## src/rtl/writeback_commit.sv

```systemverilog
// Writeback/commit stage: owns the register file and scoreboard, counts retirements, halts on kill.
// Latency 1 cycle (commit visible the cycle after accept); ready drops only once halted, and only reset exits halt.
module writeback_commit #(
    parameter int NUM_REGS     = 16,
    parameter int REG_IDX_W    = 4,
    parameter int DATA_W       = 64,
    parameter int NUM_WB_PORTS = 2,
    parameter int NUM_SRC      = 2
) (
    input  logic                              clk,
    input  logic                              reset,
    input  logic                              wbValidIn,
    output logic                              wbReadyOut,
    input  logic                              killIn,
    input  logic [63:0]                       currentRipIn,
    input  logic [NUM_SRC*REG_IDX_W-1:0]      srcRegIn,
    input  logic [NUM_SRC-1:0]                srcValidIn,
    input  logic [NUM_WB_PORTS*REG_IDX_W-1:0] destRegIn,
    input  logic [NUM_WB_PORTS-1:0]           destValidIn,
    input  logic [NUM_WB_PORTS*DATA_W-1:0]    resultIn,
    input  logic                              reserveValidIn,
    input  logic [NUM_REGS-1:0]               reserveMaskIn,
    output logic [NUM_REGS*DATA_W-1:0]        regFileOut,
    output logic [NUM_REGS-1:0]               regInUseOut,
    output logic                              retireValidOut,
    output logic [63:0]                       retireRipOut,
    output logic [31:0]                       retireCountOut,
    output logic                              haltedOut
);

    if (NUM_REGS > 2**REG_IDX_W) begin : g_bad_params
        $error("NUM_REGS does not fit in REG_IDX_W bits");
    end

    typedef enum logic {ST_RUN, ST_HALTED} state_t;

    state_t              state_q;
    logic [DATA_W-1:0]   regs_q [NUM_REGS];
    logic [DATA_W-1:0]   regs_d [NUM_REGS];
    logic [NUM_REGS-1:0] inuse_q;
    logic [NUM_REGS-1:0] inuse_d;
    logic [NUM_REGS-1:0] release_mask;
    logic                retire_vld_q;
    logic [63:0]         retire_rip_q;
    logic [31:0]         retire_cnt_q;
    logic                accept;

    assign accept = wbValidIn && (state_q == ST_RUN);

    // Decode per register rather than index the array, so out-of-range indices match nothing.
    always_comb begin
        release_mask = '0;
        regs_d       = regs_q;
        for (int r = 0; r < NUM_REGS; r++) begin
            for (int s = 0; s < NUM_SRC; s++) begin
                if (accept && srcValidIn[s] &&
                    srcRegIn[s*REG_IDX_W +: REG_IDX_W] == REG_IDX_W'(r)) begin
                    release_mask[r] = 1'b1;
                end
            end
            // Ascending port order: the highest matching port's result lands last.
            for (int p = 0; p < NUM_WB_PORTS; p++) begin
                if (accept && destValidIn[p] &&
                    destRegIn[p*REG_IDX_W +: REG_IDX_W] == REG_IDX_W'(r)) begin
                    release_mask[r] = 1'b1;
                    regs_d[r]       = resultIn[p*DATA_W +: DATA_W];
                end
            end
        end
        inuse_d = inuse_q & ~release_mask;
        if (reserveValidIn && state_q == ST_RUN) begin
            inuse_d = inuse_d | reserveMaskIn;
        end
    end

    always_ff @(posedge clk) begin
        if (reset) begin
            state_q      <= ST_RUN;
            inuse_q      <= '0;
            retire_vld_q <= 1'b0;
            retire_rip_q <= '0;
            retire_cnt_q <= '0;
            for (int r = 0; r < NUM_REGS; r++) begin
                regs_q[r] <= '0;
            end
        end else begin
            regs_q       <= regs_d;
            inuse_q      <= inuse_d;
            retire_vld_q <= accept;
            if (accept) begin
                retire_rip_q <= currentRipIn;
                retire_cnt_q <= retire_cnt_q + 32'd1;
                if (killIn) begin
                    state_q <= ST_HALTED;
                end
            end
        end
    end

    for (genvar g = 0; g < NUM_REGS; g++) begin : g_rf_out
        assign regFileOut[g*DATA_W +: DATA_W] = regs_q[g];
    end

    assign regInUseOut    = inuse_q;
    assign retireValidOut = retire_vld_q;
    assign retireRipOut   = retire_rip_q;
    assign retireCountOut = retire_cnt_q;
    assign wbReadyOut     = (state_q == ST_RUN);
    assign haltedOut      = (state_q == ST_HALTED);

endmodule

```

## config.mk

```make
export PLATFORM = ihp-sg13g2
export DESIGN_NAME = writeback_commit
export DESIGN_NICKNAME = d
export VERILOG_FILES = /design/src/rtl/writeback_commit.sv
export SDC_FILE = /design/constraint.sdc
export NUM_CORES = 2
export LEC_CHECK = 0
export BUFFER_PORTS_ARGS = -buffer_cell sg13g2_buf_1
export CORE_MARGIN = 24
export CORE_UTILIZATION = 59
export DETAILED_ROUTE_END_ITERATION = 7
export PLACE_DENSITY = 0.88
export SLEW_MARGIN = 30
export SYNTH_ARGS = -nofsm -noshare
export SYNTH_HDL_FRONTEND = slang
export SYNTH_SLANG_ARGS = --single-unit
```

## constraint.sdc

```tcl
create_clock -name clk -period 2.6 [get_ports clk]
set_input_delay 0.26 -clock clk [delete_from_list [all_inputs] [get_ports clk]]
set_output_delay 0.26 -clock clk [all_outputs]
set_load 0.03 [all_outputs]
```

# ---- After elaboration in Yosys (flattened, before gate mapping)
# Cells that the tools add are included.
dict set report totals {
  regBits 1138
  latch_bits 0
  ramBits 0
  rom_bits 0
  input_bits 233
  out_inout_bits 1139
  word_cells 274
  memories 0
}
dict set report op_classes {
  add_sub_neg 1
  n_mul 0
  div_mod_pow 0
  magnitude_cmp 0
  eq_ne 60
  shift 0
  n_mux 97
  n_bitwise 4
  reduce_logical 91
}
# operator count
set ops {}
lappend ops {{$mux 64} 32}
lappend ops {{$eq 4x4->1 const B} 32}
lappend ops {{$logic_and 1x1->1} 70}
lappend ops {{$eq 4x3->1 const B} 16}
lappend ops {{$mux 1} 64}
lappend ops {{$add 32x1->32 const B} 1}
lappend ops {{$eq 4x2->1 const B} 8}
lappend ops {{$reduce_bool 2->1} 16}
lappend ops {{$and 16x16->16} 1}
lappend ops {{$eq 4x1->1 const B} 4}
lappend ops {{$logic_not 4->1} 4}
lappend ops {{$mux 16} 1}
lappend ops {{$not 16->16} 1}
lappend ops {{$or 16x16->16} 1}
lappend ops {{$reduce_and 2->1} 1}
lappend ops {{$not 1->1} 1}

# ---- Depth between registers and ports, before layout
dict set report logic_depth {
  word_depth 12
  mapped_depth 10
  ltp_nobuf 5
}

# ---- Worst setup path before layout
# Ideal clock, no wire load.
dict set report synth_timing {
  path_type {register to register}
  startpoint {register retire_cnt_q[8], in the netlist retireCountOut[8]}
  endpoint {register retire_cnt_q[30], in the netlist retireCountOut[30]}
  setup_time_ps 126
  arrival_ps 1221
  required_time_ps 2474
  slack_ps 1253
  stages_incl_launch_ff 10
  path_buffers 4
  period_less_slack_ps 1347
  cell_sequence {dfrbpq_1 -> buf_2 -> and4_1 -> buf_2 -> and4_1 -> buf_2 -> buf_4 -> nand2_1 -> or3_1 -> a21oi_1}
}
dict set report synth_via {
  elab_chain_cells 1
}
# item line
set synth_rtl {}
lappend synth_rtl {{start, declared} 45} ;# logic [31:0] retire_cnt_q;
lappend synth_rtl {{start signal, assigned} 92} ;# retire_cnt_q <= retire_cnt_q + 32'd1;
lappend synth_rtl {{$add 32x1->32} 92}
# No other way between the ends.
# A chain may end at the register's enable or synchronous reset.

# ---- Worst setup path in the final report
dict set report layout_timing {
  startpoint {register state_q, in the netlist haltedOut}
  endpoint {register regs_q (netlist bit regFileOut[829])}
}
dict set report layout_via {
  elab_chain_cells 5
  elab_cells_between_ends 8
  classes_between {mux (1); bitwise (1); reduce/logical (6)}
}
# item line
set layout_rtl {}
lappend layout_rtl {{start, declared} 37} ;# state_t state_q;
lappend layout_rtl {{start signal, assigned} 78} ;# state_q <= ST_RUN;
lappend layout_rtl {{start signal, assigned} 94} ;# state_q <= ST_HALTED;
lappend layout_rtl {{$not 1->1 *} 48} ;# assign accept = wbValidIn && (state_q == ST_RUN);
lappend layout_rtl {{$logic_and 1x1->1 *} 48}
lappend layout_rtl {{$logic_and 1x1->1 (2 in a row)} 63} ;# if (accept && destValidIn[p] &&
lappend layout_rtl {{$mux 64 or $reduce_bool 2->1 (tied branches)} n/a}
lappend layout_rtl {{end signal, assigned} 87} ;# regs_q <= regs_d;
lappend layout_rtl {{end, declared} 38} ;# logic [DATA_W-1:0] regs_q [NUM_REGS];
# Every way passes the cells marked *; elsewhere a longest branch is shown, timed or not.

==> results.yml <==
outcome:
  status: "finished with violations"
  violations: "max-fanout violations"
placement:
  hpwl_um: 318400
  dpl.cell_count: 8643
  gp_congestion: 0.6995
  io_buffers: 1371
floorplanning:
  tap_cells: 0
  die_w_um: 464.3
  start_util_pct: 59.62
  io_pins: 1372
  rows: 109
  die_h_um: 464.3
  core-area_mm2: 0.1715
  die_area_mm2: 0.2155
timing:
  fin_skew_ps: 15.92
  min_period_ps: 2163
  finalSetupViolations: 0
  setup-tns-final_ps: 0
  fanout_violations: 2
  slew_viol_final: 0
  grt_setup_unrepaired: "false"
  finalCritPeriodShare_pct: 83.21
  fmax_mhz: 462.2
  hold_violations: 0
  worst_slew_pin_slew_ps: 586.9
  maxSlewHeadroom_pct: 76.59
  holdWs_ps: 101.7
setup_path:
  crit_path_end_kind: "flip-flop"
  crit_type: "reg2reg"
  path_max_fanout: 8
  crit_arrival_ps: 2430
  worstRegToRegCells: 7
  startpoint_type: "flip-flop"
  required_ps: 2860
drt:
  drtPass1Iterations: 5
  wl_per_cell_um: 46.56
  wl_metal4_um: 79980
  routed_wirelength_um: 416700
  drt_iter0_drc: 9820
  drc: 0
  viasPerCell: 7.534
  wl_metal3_um: 164000
  wl_metal2_um: 163400
  via_count: 67429
  postRouteAntennaNets: 0
synth:
  synth_top_area_share_pct: 54.56
  syn_area_mm2: 0.1022
  ys_seq_area_share_pct: 54.56
  avgSynthCellArea_um2: 16.92
  ys_warn_count: 1
  synth_area_leaders: "dfrbpq_1, a22oi_1, a21oi_1"
  synthDistinctLibCells: 32
  synth_seq_cells: 1138
  yosysTopAreaCell: "dfrbpq_1"
  synth_cells: 6042
  synth_top_flop_cell: "dfrbpq_1"
grt:
  grt_max_degree: 17
  gr-total-overflow: 0
  grtUsageTotal_pct: 23.74
  grt_pass1_wl_um: 563800
  grt_pass1_vias: 60161
  antenna_found_initial: 17
clocking:
  clk_latency_ps: 420
  cts_sinks: 1138
  cts_buffers: 192
  clkTransAtPathRegs_ps: 30
  cts_tree: "built"
  clockRootBuffer: "buf_16"
  cts_resized: 0
  clockBufferDepth: 4
  h-tree-depth: 5
power_and_ir_drop:
  p_leak_nw: 3586
  powerDensity_mw_per_mm2: 342.8
  peakVddDrop_mv: 12.88
  seqPwrFrac_pct: 54.4
  p_clk_share_pct: 39.3
  p_sw_mw: 8.282
  pwr-share-comb_pct: 6.3
  p_int_mw: 36.46
  p_sw_share_pct: 18.51
worst_hold_path:
  hp-class: "in2reg"
  whs_path_depth: 3
cells_and_area:
  area_delta_synth_final_pct: 27.71
  nets: 9154
  drive_gt1_share_pct: 3.962
  final_cells: 8950
job:
  drv_cap: 0
[final timing paths]
kind,end,slack [ps],start
max reg2reg,regFileOut[829]$_SDFFE_PP0P_,440,haltedOut$_SDFFE_PP0P_
min,regFileOut[21]$_SDFFE_PP0P_,100,resultIn[85]
min reg2reg,retireRipOut[34]$_SDFFE_PP0P_,310,retireRipOut[34]$_SDFFE_PP0P_
max,regFileOut[829]$_SDFFE_PP0P_,440,haltedOut$_SDFFE_PP0P_
[repair_timing]
| action | in CTS | in global routing |
|---|---|---|
| hold buffers | 84 | 0 |
| setup buffers | 0 | 0 |
| hold endpoints to repair | 83 | 0 |
[stage by stage]
| stage | area (um^2) | util (%) | worst slack (ps) | total power [mW] |
|---|---|---|---|---|
| floorplan | 110500 | - | 1253 | 26.00 |
| global placement | 119700 | 69.78 | 347.6 | 26.92 |
| detailed placement | 119700 | 69.79 | 212.3 | 27.00 |
| CTS | 130500 | 76.09 | 501.6 | 44.19 |
| global route | 130500 | 76.12 | 306.2 | 45.29 |
| finish | 130500 | 76.14 | 436.6 | 44.75 |
[synth_stat cells (all sizes together) (28+ instances only)]
| cell | number |
|---|---|
| dfrbpq | 1138 |
| buf | 1079 |
| a21oi | 1040 |
| o21ai | 979 |
| a22oi | 960 |
| and2 | 263 |
| nand2 | 183 |
| nor2 | 105 |
| nor3 | 75 |
| a221oi | 68 |
| inv | 29 |
| nand4 | 28 |
[flip-flops by register name, indices dropped and copies added (netlist names)]
name,cells
regFileOut,1024
haltedOut,1
retireValidOut,1
retireRipOut,64
retireCountOut,32
regInUseOut,16
[kinds of logic after synthesis]
logic type	synth area share [%]
AO/OA/AOI/OAI	29.08
XOR/XNOR	0.4119
buffers and inverters	9.856
flip-flops	54.56
other	0.007102
AND/OR/NAND/NOR	6.088
[power by group through the flow]
stage	logic [mW]	registers [mW]	clock network (mW)
3_3_place_gp	2.42	24.5	0
5_1_grt	2.95	24.3	18.0
3_5_place_dp	2.49	24.5	0
2_1_floorplan	1.24	24.8	0
6_report	2.81	24.3	17.6
4_1_cts	2.62	24.3	17.2
[layer usage]
| metal | share of wire, % | GRT usage (%) |
|---|---|---|
| Metal4 | 19 | 9.225 |
| Metal3 | 39 | 33.68 |
| Metal5 | 2.2 | 1.065 |
| Metal2 | 39 | 53.72 |
[area by class of cell]
class / instances / area (um^2)
Inverter: 29 / 157.9
Fill cell: 6506 / 40920
Multi-Input combinational cell: 3795 / 36400
Sequential cell: 1138 / 55750
Tie cell: 1138 / 8259
Timing Repair Buffer: 2627 / 20470
Antenna cell: 15 / 81.65
Clock buffer: 208 / 9435
[worst max-delay path: stages, from the launching register on]
cell      delay (ps)
dfrbpq_1         240
nand3b_1         270
nor2_1           200
nand3_1          530
buf_1            270
buf_1            200
buf_1            120
a21oi_1          170
[cell usage in the layout (no fill, tap or decap), drive strengths merged]
| cell type | Yosys | final |
|---|---|---|
| nor2 | 105 | 105 |
| nand3b | 4 | 4 |
| antennanp | 0 | 15 |
| a22oi | 960 | 960 |
| and4 | 7 | 7 |
| nand3 | 23 | 23 |
| or3 | 3 | 3 |
| a21oi | 1040 | 1040 |
| and2 | 263 | 263 |
| nand4 | 28 | 28 |
| xnor2 | 10 | 10 |
| or2 | 4 | 4 |
| dfrbpq | 1138 | 1138 |
| nor2b | 8 | 8 |
| nand2 | 183 | 183 |
| tiehi | 1 | 1138 |
| a221oi | 68 | 68 |
| buf | 1079 | 2751 |
| nor4 | 10 | 10 |
| nor3 | 75 | 75 |
| nand2b | 3 | 3 |
| inv | 29 | 29 |
| xor2 | 19 | 19 |
| or4 | 1 | 1 |
| and3 | 2 | 2 |
| o21ai | 979 | 979 |
| dlygate4sd3 | 0 | 84 |
Note: power is estimated with default switching activity, not from simulation.
